===== src/rtl/rr_sel_pkg.sv =====
// Shared definitions for the 4-lane round-robin selector.
// Holds the FSM state type, the lane count and select width,
// and a helper that turns a lane index into a one-hot grant.
package rr_sel_pkg;

    localparam int unsigned N     = 4;
    localparam int unsigned SEL_W = 2;

    typedef enum logic {
        IDLE  = 1'b0,
        GRANT = 1'b1
    } state_t;

    // One-hot grant vector for a lane index
    function automatic logic [N-1:0] onehot4(input logic [SEL_W-1:0] idx);
        return N'(1) << idx;
    endfunction

endpackage


===== src/rtl/rr_pick4.sv =====
// Rotating priority picker: finds the first requesting lane at or after ptr.
// Ports:
//   req   [3:0] in  per-lane request
//   ptr   [1:0] in  lane with highest priority
//   found       out some lane is requesting
//   idx   [1:0] out winning lane (equals ptr when nothing is found)
module rr_pick4
    import rr_sel_pkg::*;
(
    input  logic [N-1:0]     req,
    input  logic [SEL_W-1:0] ptr,
    output logic             found,
    output logic [SEL_W-1:0] idx
);

    logic [SEL_W-1:0] lane_c;

    // Scan ptr, ptr+1, ... with mod-4 wrap; first hit wins
    always_comb begin
        found  = 1'b0;
        idx    = ptr;
        lane_c = ptr;
        for (int i = 0; i < int'(N); i++) begin
            lane_c = ptr + SEL_W'(i);
            if (!found && req[lane_c]) begin
                found = 1'b1;
                idx   = lane_c;
            end
        end
    end

endmodule


===== src/rtl/rr_sel4.sv =====
// 4-lane round-robin arbiter with bounded bursts. Presents the chosen lane
// as a registered select and one-hot grant, held until ready.
// Ports:
//   clk          in  rising-edge clock
//   rst          in  synchronous active-high reset
//   req   [3:0]  in  per-lane request
//   ready        in  consumer accepts current selection
//   s     [1:0]  out registered select index
//   gnt   [3:0]  out registered one-hot grant (zero when not valid)
//   valid        out registered, s/gnt meaningful
module rr_sel4
    import rr_sel_pkg::*;
#(
    parameter int unsigned BURST = 4,
    parameter int unsigned CNT_W = 3
) (
    input  logic             clk,
    input  logic             rst,
    input  logic [N-1:0]     req,
    input  logic             ready,
    output logic [SEL_W-1:0] s,
    output logic [N-1:0]     gnt,
    output logic             valid
);

    state_t           state;
    logic [SEL_W-1:0] ptr;
    logic [CNT_W-1:0] burst_cnt;

    logic             xfer_c;
    logic             burst_more_c;
    logic [CNT_W:0]   cnt_next_c;
    logic [SEL_W-1:0] pick_ptr_c;
    logic             found_c;
    logic [SEL_W-1:0] idx_c;

    assign xfer_c = valid && ready;

    // Extra bit keeps burst_cnt+1 from wrapping when BURST fills CNT_W
    assign cnt_next_c   = (CNT_W+1)'(burst_cnt) + (CNT_W+1)'(1);
    assign burst_more_c = (cnt_next_c < (CNT_W+1)'(BURST)) && req[s];

    // While granting, the only pick that matters is at burst end, from s+1
    assign pick_ptr_c = (state == GRANT) ? s + SEL_W'(1) : ptr;

    rr_pick4 u_pick (
        .req   (req),
        .ptr   (pick_ptr_c),
        .found (found_c),
        .idx   (idx_c)
    );

    // Arbitration FSM with registered outputs
    always_ff @(posedge clk) begin
        if (rst) begin
            state     <= IDLE;
            ptr       <= '0;
            burst_cnt <= '0;
            s         <= '0;
            gnt       <= '0;
            valid     <= 1'b0;
        end else begin
            case (state)
                IDLE: begin
                    if (found_c) begin
                        state     <= GRANT;
                        s         <= idx_c;
                        gnt       <= onehot4(idx_c);
                        valid     <= 1'b1;
                        burst_cnt <= '0;
                    end
                end
                GRANT: begin
                    if (xfer_c) begin
                        if (burst_more_c) begin
                            burst_cnt <= burst_cnt + CNT_W'(1);
                        end else begin
                            ptr <= s + SEL_W'(1);
                            if (found_c) begin
                                s         <= idx_c;
                                gnt       <= onehot4(idx_c);
                                burst_cnt <= '0;
                            end else begin
                                // s keeps its last value on the way to idle
                                state <= IDLE;
                                valid <= 1'b0;
                                gnt   <= '0;
                            end
                        end
                    end
                end
                default: begin
                    state <= IDLE;
                    valid <= 1'b0;
                    gnt   <= '0;
                end
            endcase
        end
    end

endmodule


===== config.mk =====
export PLATFORM = ihp-sg13g2
export DESIGN_NAME = rr_sel4
export DESIGN_NICKNAME = d
export VERILOG_FILES = /design/src/rtl/rr_sel_pkg.sv /design/src/rtl/rr_pick4.sv /design/src/rtl/rr_sel4.sv
export SDC_FILE = /design/constraint.sdc
export NUM_CORES = 1
export LEC_CHECK = 0
export ABC_AREA = 1
export BUFFER_PORTS_ARGS = -buffer_cell sg13g2_buf_2
export CORE_UTILIZATION = 35
export DETAILED_ROUTE_END_ITERATION = 10
export PLACE_DENSITY = 0.54
export SETUP_SLACK_MARGIN = 0.05
export SYNTH_ARGS = -nofsm -noshare
export SYNTH_HDL_FRONTEND = slang
export SYNTH_SLANG_ARGS = --single-unit

===== constraint.sdc =====
create_clock -name clk -period 1.8 [get_ports clk]
set_input_delay 0.09 -clock clk [delete_from_list [all_inputs] [get_ports clk]]
set_output_delay 0.09 -clock clk [all_outputs]
set_load 0.01 [all_outputs]

==> results of run 1 <==
-- cells in the final DEF (no fill, tap or decap) --
cell      netlist  final
dfrbpq_1       13     10
nor2b_1         5      5
inv_1          16     17
nand3_1        18     18
dfrbpq_2        0      3
nand2b_1        3      3
buf_1           0     14
a21oi_1        12     12
buf_2           0     18
tiehi           1     13
and3_1          1      1
nand2b_2        1      1
nand2_2         9      9
inv_4           1      1
nand3b_1        1      1
nand2_1        29     29
nor2b_2         2      2
nor2_1         12     12
o21ai_1        10     10
nor3_1          1      1
nor2_2          2      2
xnor2_1         1      1
-- flip-flops by register name, summed over array words and instances, names as in the netlist --
name / cells
valid: 1
ptr: 2
s: 2
burst_cnt: 3
state: 1
gnt: 4
-- power by group --
group          switching [mW]  total [mW]  internal [mW]
logic                   0.242       0.410          0.169
clock network          0.0615      0.0970         0.0353
registers              0.0262       0.478          0.452
-- cell families (layout without fill, tap and decap cells) --
logic type	count (synthesis)	after routing
compound gates	22	22
xor+xnor	1	1
buf+inv	18	50
flops	13	13
other cells	1	13
simple gates	84	84
-- final timing paths --
| check | from | to | slack (ns) | cells past startpoint |
|---|---|---|---|---|
| worst max-delay path | s[0] | gnt[0] | 0.23 | 17 |
| worst min register to register | burst_cnt[2] | burst_cnt[2] | 0.30 | 1 |
| worst min-delay path | rst | gnt[3] | 0.09 | 2 |
| worst max register to register | s[0] | gnt[0] | 0.23 | 17 |
-- metal layers --
metal / GRT usage [%] / part of all wire, % / up-vias
Metal1: - / - / 531
Metal2: 11.7 / 59 / 414
Metal4: 0 / 2.2 / 0
Metal5: 0 / 0 / -
Metal3: 5.90 / 39 / 12
-- worst max-delay path, stage by stage (launching register included) --
cell and delay (ns):
dfrbpq_2 0.23, nand2_2 0.04, o21ai_1 0.05, buf_2 0.10
buf_2 0.09, o21ai_1 0.13, nand2_1 0.09, nand2_2 0.05
nor2b_2 0.11, inv_1 0.04, nor2_2 0.07, nand2_2 0.10
nand2_2 0.05, nand2_2 0.09, inv_4 0.04, nand2_1 0.05
nor2b_1 0.08, nor2_1 0.05
-- layout make-up --
| cell class | count | area, µm² | share of cell area [%] |
|---|---|---|---|
| multi-input combinational | 107 | 942 | 46.0 |
| clock inverter | 1 | 5.44 | 0.266 |
| timing repair buffer | 29 | 238 | 11.6 |
| inverter | 17 | 98.0 | 4.79 |
| tie | 13 | 94.3 | 4.61 |
| clock buffer | 3 | 27.2 | 1.33 |
| sequential | 13 | 642 | 31.4 |
-- what timing repair did --
item | 4_1_cts | 5_1_grt
gates resized for setup | 0 | 4
setup endpoints to repair | 0 | 9
setup buffers | 0 | 14
-- Yosys cell counts --
library cell | instances | share of area [%]
a21oi_1 | 12 | 6.4
and3_1 | 1 | 0.75
buf_4 | 1 | 0.85
dfrbpq_1 | 13 | 38
inv_1 | 16 | 5.1
inv_4 | 1 | 0.64
nand2_1 | 29 | 12
nand2_2 | 9 | 5.8
nand2b_1 | 3 | 1.6
nand2b_2 | 1 | 0.85
nand3_1 | 18 | 9.6
nand3b_1 | 1 | 0.75
nor2_1 | 12 | 5.1
nor2_2 | 2 | 1.3
nor2b_1 | 5 | 2.7
nor2b_2 | 2 | 1.5
nor3_1 | 1 | 0.53
o21ai_1 | 10 | 5.3
tiehi | 1 | 0.43
xnor2_1 | 1 | 0.85
==> results.json, run 1 <==
{
  "wirelength_um": 3110,
  "slew_violations": 0,
  "tap-cell-count": 0,
  "maxCapViolations": 0,
  "core_um2": 4700,
  "grt_pass1_wl_um": 5260,
  "wl_metal2_um": 1820,
  "setup_viol": 0,
  "htreeDepth": 1,
  "cts_tree": "built",
  "fill_cells": 320,
  "total_power_uw": 985,
  "vias": 957,
  "arrival_ns": 1.63,
  "diodes": 0,
  "die_h_um": 105,
  "synth-seq-cells": 13,
  "p_leak_nw": 169,
  "yosys.area_share.simple_pct": 42.8,
  "hold_path_class": "input port to flop",
  "place.gp.congestion": 0.454,
  "worst_slack_ns": 0.227,
  "grt_max_degree": 9,
  "fin_cells": 183,
  "synth_warnings": 1,
  "synth_cells": 139,
  "start_kind": "flop",
  "drtIter0Drc": 53,
  "synth_cell_type_count": 20,
  "portBuffers": 13,
  "rows": 18,
  "layout-drive-gt1-share_pct": 19.7,
  "dieArea_um2": 11000,
  "overflow": 0,
  "hold_viol_final": 0,
  "die_w_um": 105,
  "fmax_mhz": 636,
  "place_area_um2": 1900,
  "grtUsageTotal_pct": 4.22,
  "ant_nets": 0,
  "power_density_nw_per_um2": 481,
  "synth_comb_area_leader": "simple AND/OR/NAND/NOR gates",
  "dr.pass1.iters": 4,
  "synth_xor_xnor_area_share_pct": 0.855,
  "cp.required_ns": 1.86,
  "clock_path_buffers": 2,
  "relSlewSlack_pct": 93.5,
  "root_buffer": "buf_2",
  "rsz0062_at_grt": "yes",
  "worst_hold_slack_ns": 0.0875,
  "synth-seq-area-share_pct": 37.5,
  "clkTransAtPathRegs_ns": 0.08,
  "drc_errors": 0,
  "final_nets": 191,
  "period_share_pct": 87.4,
  "muxShareOfSynthArea_pct": 0,
  "post-place-ws_ns": 0.170,
  "worst_pin_slew_ns": 0.163,
  "dr_wl_metal3_um": 1220,
  "tns_ns": 0,
  "wl_metal4_um": 68,
  "start_util_pct": 36.1,
  "critPathCaptureType": "flop",
  "clk_latency_ns": 0.17,
  "grt_pass1_vias": 929,
  "crit_type": "flop to flop",
  "ir_worst_vdd_mv": 2.36,
  "syn_area_um2": 1700,
  "dp_hpwl_um": 2460,
  "avgSynthCellArea_um2": 12.2,
  "worstPathMaxFanout": 6,
  "via_per_inst": 5.23,
  "wl_per_cell_um": 17.0,
  "area_growth_pct": 20.5,
  "cts_buffers": 3,
  "drv_fanout": 0,
  "dp_cells": 165,
  "ctsHoldBuffers": 0,
  "finalInstanceArea_um2": 2050,
  "post-route-min-period_ns": 1.57,
  "ioPinCount": 14,
  "fin_util_pct": 43.5,
  "synth_compound_area_share_pct": 11.8,
  "antenna_found_initial": 0,
  "outcome": "completed",
  "fin_skew_ns": 0.00125,
  "clkSinkCount": 13
}
(Power assumes the default switching activity.)
==> run 2, diff against run 1 <==
--- a/config.mk
+++ b/config.mk
@@ -5,11 +5,11 @@
 export SDC_FILE = /design/constraint.sdc
 export NUM_CORES = 1
 export LEC_CHECK = 0
-export ABC_AREA = 1
+export ABC_CLOCK_PERIOD_IN_PS = 1800
 export BUFFER_PORTS_ARGS = -buffer_cell sg13g2_buf_2
 export CORE_UTILIZATION = 35
 export DETAILED_ROUTE_END_ITERATION = 10
-export PLACE_DENSITY = 0.54
+export PLACE_DENSITY = 0.55
 export SETUP_SLACK_MARGIN = 0.05
 export SYNTH_ARGS = -nofsm -noshare
 export SYNTH_HDL_FRONTEND = slang
==> run 2 against run 1 <==
Against the previous run: worst hold slack worse by 0.0043 ns; largest cell class unchanged; global-route usage is 0.16 points lower; sequential power is 14% lower; sequential share of layout area increased by 7.1 points.
==> results.json, run 2 <==
{
  "die_h_um": 99.2,
  "vias": 755,
  "overflow": 0,
  "dp_hpwl_um": 2100,
  "arrival_ns": 1.38,
  "worstPathMaxFanout": 6,
  "path_cells": "buf_1 -> mux4_1 -> a21oi_1 -> nor3_1 -> nand2_1 -> o21ai_1",
  "synth_xor_xnor_area_share_pct": 1.01,
  "clock_path_buffers": 2,
  "yosys.area_share.simple_pct": 26.5,
  "maxCapViolations": 0,
  "critPathCaptureType": "flop",
  "drtIter0Drc": 48,
  "grt_pass1_wl_um": 4280,
  "netlist_top_cells_count": "nand2_1 (16), a21oi_1 (14), dfrbpq_1 (13)",
  "cpPeakStageDelay_ns": 0.28,
  "slowest_stage": "nor3_1",
  "rows": 16,
  "diodes": 0,
  "post-place-ws_ns": 0.487,
  "synth_cells": 99,
  "worst_slack_ns": 0.477,
  "grt_pass1_vias": 736,
  "synthDominantCellAreaShare_pct": 44.2,
  "ioPinCount": 14,
  "ant_nets": 0,
  "drv_fanout": 0,
  "hold_viol_final": 0,
  "clkSinkCount": 13,
  "core_um2": 3860,
  "ctsResizeCount": 0,
  "cts_buffers": 3,
  "synth_area_leaders": "dfrbpq_1 (44%), a21oi_1 (8.8%), nand2_1 (8.1%)",
  "layout-drive-gt1-share_pct": 14.0,
  "worst_pin_slew_ns": 0.404,
  "synth_cell_type_count": 22,
  "area_growth_pct": 14.7,
  "wl_per_cell_um": 20.1,
  "grt_max_degree": 8,
  "relSlewSlack_pct": 83.9,
  "syn_area_um2": 1440,
  "grtUsageTotal_pct": 4.05,
  "total_power_uw": 586,
  "outcome": "completed",
  "dieArea_um2": 9840,
  "slew_violations": 0,
  "crit_start": "s[0]",
  "synth_warnings": 1,
  "drc_errors": 0,
  "reg2regPathDepth": 6,
  "antenna_found_initial": 0,
  "r2r_slack_ns": 0.48,
  "dr.pass1.iters": 4,
  "crit_type": "flop to flop",
  "cp.required_ns": 1.85,
  "post-route-min-period_ns": 1.32,
  "tap-cell-count": 0,
  "clkTransAtPathRegs_ns": 0.08,
  "ctsHoldBuffers": 0,
  "start_util_pct": 37.4,
  "portBuffers": 13,
  "period_share_pct": 73.5,
  "largest_register_ffs": 4,
  "muxShareOfSynthArea_pct": 4.03,
  "synth.largest_area_cell": "dfrbpq_1",
  "start_kind": "flop",
  "yosysMostFrequentCell": "nand2_1",
  "reg2reg_to": "gnt[0]",
  "avgSynthCellArea_um2": 14.6,
  "top_register": "gnt",
  "hold_path_class": "input port to flop",
  "final_cell_mix": "nand2_1 (16), buf_2 (16), a21oi_1 (14), dfrbpq_1 (13), tiehi (13)",
  "top_regs": "gnt x4, burst_cnt x3",
  "fin_skew_ns": 0.000879,
  "synth_ff_type": "dfrbpq_1",
  "rsz0062_at_grt": "no",
  "tns_ns": 0,
  "setup_viol": 0,
  "synth_comb_area_leader": "simple AND/OR/NAND/NOR gates",
  "root_buffer": "buf_2",
  "wirelength_um": 2590,
  "post-cts-setup-buffers": 0,
  "ir_worst_vdd_mv": 1.40,
  "synth-seq-area-share_pct": 44.2,
  "p_leak_nw": 142,
  "htreeDepth": 1,
  "via_per_inst": 5.85,
  "clk_latency_ns": 0.17,
  "die_w_um": 99.2,
  "final_nets": 137,
  "synth-seq-cells": 13,
  "fmax_mhz": 756,
  "synth_compound_area_share_pct": 17.4,
  "endpoint": "gnt[0]",
  "cts_tree": "built",
  "place.gp.congestion": 0.455,
  "power_density_nw_per_um2": 354,
  "reg2reg_from": "s[0]"
}
-- run 2: changes by cell type in the layout (fill, tap and decap cells not counted), moves of 3 or more --
cell	delta
nand3_1	-16
nand2b_1	+3
dfrbpq_2	-3
nand2_2	-9
dfrbpq_1	+3
inv_1	-9
nand2_1	-13
buf_1	-10
nor3_1	+4
-- run 2: logic make-up (layout without fill, tap and decap cells) --
family / Yosys count / after routing
buf+inv: 10 / 28
other cells: 1 / 13
flops: 13 / 13
simple gates: 46 / 46
xor+xnor: 1 / 1
mux: 2 / 2
compound gates: 26 / 26
-- run 2: metrics by stage --
step / cells / utilization [%] / cell area, µm² / hold slack, ns
global route: 129 / 42.9 / 1650 / 0.0713
finish: 129 / 42.9 / 1650 / 0.0832
global placement: 125 / 42.0 / 1620 / 0.266
floorplan: 111 / - / 1530 / 0.250
CTS: 129 / 42.9 / 1650 / 0.0766
detailed placement: 125 / 42.0 / 1620 / 0.267
-- run 2: worst min path at each step --
stage / startpoint / to / slack, ns / cells past startpoint
3_3_place_gp: burst_cnt[2] / burst_cnt[2] / 0.27 / 2
5_1_grt: rst / ptr[1] / 0.07 / 2
3_5_place_dp: burst_cnt[2] / burst_cnt[2] / 0.27 / 2
4_1_cts: rst / ptr[1] / 0.08 / 2
6_report: rst / ptr[1] / 0.08 / 2
2_1_floorplan: rst / gnt[1] / 0.25 / 3
-- run 2: final cells by class --
type / instances / area, µm²
clock buffers: 3 / 27.2
clock inverters: 1 / 5.44
repair buffers: 17 / 147
tie cells: 13 / 94.3
fillers: 247 / 2210
multi-input cells: 75 / 706
inverters: 7 / 38.1
flip-flops and latches: 13 / 637
-- run 2: critical path, delay by kind of cell (launching register included) --
family	cells	cell delay, ns
AO/OA/AOI/OAI	2	0.21
buffers and inverters	1	0.13
flip-flops	1	0.23
multiplexers	1	0.24
AND/OR/NAND/NOR	2	0.39
-- run 2: power breakdown --
part,switching [mW],total (mW),internal (mW)
logic,0.0448,0.0780,0.0332
registers,0.00741,0.409,0.402
clock network,0.0632,0.0987,0.0354
-- run 2: layer usage --
| metal | wire length (µm) | track usage [%] | share of wire [%] | up-vias |
|---|---|---|---|---|
| Metal4 | 26 | 0 | 1.0 | 2 |
| Metal3 | 1160 | 6.06 | 45 | 14 |
| Metal1 | - | - | - | 394 |
| Metal2 | 1410 | 10.7 | 54 | 345 |
| Metal5 | 2 | 0 | 0.077 | - |
==> run 3, diff against run 2 <==
--- a/config.mk
+++ b/config.mk
@@ -5,11 +5,12 @@
 export SDC_FILE = /design/constraint.sdc
 export NUM_CORES = 1
 export LEC_CHECK = 0
-export ABC_CLOCK_PERIOD_IN_PS = 1800
+export ABC_AREA = 1
+export ABC_CLOCK_PERIOD_IN_PS = 1200
 export BUFFER_PORTS_ARGS = -buffer_cell sg13g2_buf_2
 export CORE_UTILIZATION = 35
 export DETAILED_ROUTE_END_ITERATION = 10
-export PLACE_DENSITY = 0.55
+export PLACE_DENSITY = 0.56
 export SETUP_SLACK_MARGIN = 0.05
 export SYNTH_ARGS = -nofsm -noshare
 export SYNTH_HDL_FRONTEND = slang
==> constraint.sdc (replaced) <==
create_clock -name clk -period 1.2 [get_ports clk]
set_input_delay 0.06 -clock clk [delete_from_list [all_inputs] [get_ports clk]]
set_output_delay 0.06 -clock clk [all_outputs]
set_load 0.01 [all_outputs]
==> run 3 against run 2 <==
Against the previous run: the flow now finishes with violations (negative setup slack); first-iteration DRC count is 15% lower; non-clock buffer count grew 41; worst hold slack lost 0.023 ns; worst setup slack worse by 0.83 ns.
==> results.json, run 3 (synthesized netlist as in run 1, its figures left out) <==
{
  "fin_skew_ns": 0.00136,
  "layout-drive-gt1-share_pct": 25.0,
  "place.gp.congestion": 0.464,
  "critPathCaptureType": "flop",
  "tap-cell-count": 0,
  "rsz0062_at_grt": "yes",
  "hold-path-endpoint": "gnt[3]",
  "post-route-min-period_ns": 1.56,
  "multi_input_area_um2": 982,
  "crit_buf_inv": 3,
  "clkSinkCount": 13,
  "final_cell_mix": "buf_1 (36), nand2_1 (25), buf_2 (24), nand3_1 (18), inv_1 (16)",
  "largest_register_ffs": 4,
  "p_sw_uw": 554,
  "slowest_stage": "dfrbpq_2",
  "drtIter0Drc": 41,
  "grtUsageTotal_pct": 4.44,
  "seq_area_um2": 642,
  "antenna_found_initial": 0,
  "seq_power_share_pct": 42.8,
  "dp_cells": 194,
  "cp_top_family": "simple AND/OR/NAND/NOR gates",
  "path_cells": "nand2_2 -> o21ai_1 -> buf_2 -> nand3_1 -> buf_1 -> buf_1 -> nand3b_1 -> nand2_1 -> nand3_1 -> nand2_1 -> nand2_1 -> nand3_1 -> nand2_1 -> nand3_1 -> a21oi_1",
  "worstPathMaxFanout": 7,
  "clkTransAtPathRegs_ns": 0.08,
  "ctsHoldBuffers": 0,
  "dr.pass1.iters": 4,
  "fmax_mhz": 642,
  "clk_latency_ns": 0.17,
  "cp.required_ns": 1.25,
  "sw_frac_of_total_pct": 33.7,
  "cpPeakStageDelay_ns": 0.23,
  "period_share_pct": 130,
  "area_growth_pct": 37.0,
  "die_w_um": 105,
  "top_register": "gnt",
  "r2r_slack_ns": -0.36,
  "core_um2": 4700,
  "worst_slack_ns": -0.357,
  "violations": "negative setup slack",
  "ant_nets": 0,
  "ir_worst_vdd_mv": 5.17,
  "outcome": "finished, violations left",
  "grt_pass1_wl_um": 5610,
  "wl_per_cell_um": 16.2,
  "worst_pin_slew_ns": 0.172,
  "dieArea_um2": 11000,
  "reg2regPathDepth": 15,
  "holdPathStages": 2,
  "start_kind": "flop",
  "power_density_nw_per_um2": 708,
  "total_power_mw": 1.65,
  "grt_pass1_vias": 1058,
  "vias": 1061,
  "die_h_um": 105,
  "top_regs": "gnt x4, burst_cnt x3",
  "maxCapViolations": 0,
  "clock_path_buffers": 2,
  "reg2reg_from": "s[0]",
  "ioPinCount": 14,
  "hold_viol_final": 0,
  "fin_cells": 212,
  "root_buffer": "buf_2",
  "reg2reg_to": "gnt[2]",
  "clockPowerShare_pct": 8.7,
  "hold_path_class": "input port to flop",
  "rows": 18,
  "dp_hpwl_um": 2610,
  "cts_buffers": 3,
  "relSlewSlack_pct": 93.1,
  "mostFrequentLayoutCell": "buf_1",
  "grt_max_degree": 9,
  "p_int_mw": 1.09,
  "htreeDepth": 1,
  "portBuffers": 13,
  "via_per_inst": 5.00,
  "crit_type": "flop to flop",
  "wirelength_um": 3440,
  "drc_errors": 0,
  "setup_viol": 11,
  "fill_cells": 295,
  "start_util_pct": 36.1,
  "overflow": 0,
  "cts_tree": "built",
  "combPwrFrac_pct": 48.5,
  "hp-start": "rst",
  "slew_violations": 0,
  "final_nets": 220,
  "arrival_ns": 1.61,
  "drv_fanout": 0,
  "worst_hold_slack_ns": 0.0601,
  "diodes": 0,
  "p_leak_nw": 157
}
==> run 3: routing by layer <==
| metal | GRT usage (%) | routed length [µm] | vias up |
|---|---|---|---|
| Metal1 | - | - | 590 |
| Metal2 | 12.2 | 2080 | 463 |
| Metal4 | 0 | 38 | 0 |
| Metal5 | 0 | 0 | - |
| Metal3 | 6.31 | 1330 | 8 |
==> run 3: power by group through the flow <==
stage	sequential [mW]	combinational [mW]	clock [mW]
4_1_cts	0.703	0.717	0.150
3_3_place_gp	0.715	0.668	0
2_1_floorplan	0.737	0.421	0
5_1_grt	0.707	0.903	0.166
3_5_place_dp	0.717	0.676	0
6_report	0.704	0.799	0.144
==> run 3: cell type report <==
class / count / area share, %
clock buffers: 3 / 1.17
repair buffers: 58 / 20.4
clock inverters: 1 / 0.234
inverters: 17 / 4.29
flip-flops and latches: 13 / 27.6
multi-input cells: 107 / 42.2
tie cells: 13 / 4.06
==> run 3: stage by stage <==
stage               TNS, ns  utilization, %  cell area [µm²]  worst slack (ns)
finish                -3.21            49.5             2330            -0.357
global route          -5.12            49.5             2330            -0.514
CTS                   -2.81            47.2             2220            -0.300
detailed placement    -3.48            45.1             2120            -0.381
global placement      -2.77            45.1             2120            -0.313
floorplan             -1.10               -             1790            -0.178
==> run 3: how the worst max path moves through the flow <==
| stage | start | end | slack (ns) | cells past startpoint |
|---|---|---|---|---|
| 2_1_floorplan | s[0] | gnt[0] | -0.18 | 17 |
| 3_3_place_gp | state | gnt[0] | -0.31 | 15 |
| 3_5_place_dp | state | gnt[1] | -0.38 | 14 |
| 4_1_cts | s[0] | gnt[1] | -0.30 | 15 |
| 5_1_grt | s[0] | gnt[0] | -0.51 | 15 |
| 6_report | s[0] | gnt[2] | -0.36 | 15 |
==> run 3: timing repair <==
action	CTS	global route
pin swaps	7	14
gates resized for setup	5	12
setup buffers	6	9
setup endpoints to repair	12	13
==> run 3: worst register-to-register path, stage delays in order (launching register included) <==
cell and delay [ns]:
dfrbpq_2 0.23, nand2_2 0.06, o21ai_1 0.04, buf_2 0.12, nand3_1 0.15, buf_1 0.11, buf_1 0.06, nand3b_1 0.05
nand2_1 0.07, nand3_1 0.06, nand2_1 0.05, nand2_1 0.04, nand3_1 0.11, nand2_1 0.10, nand3_1 0.11, a21oi_1 0.08
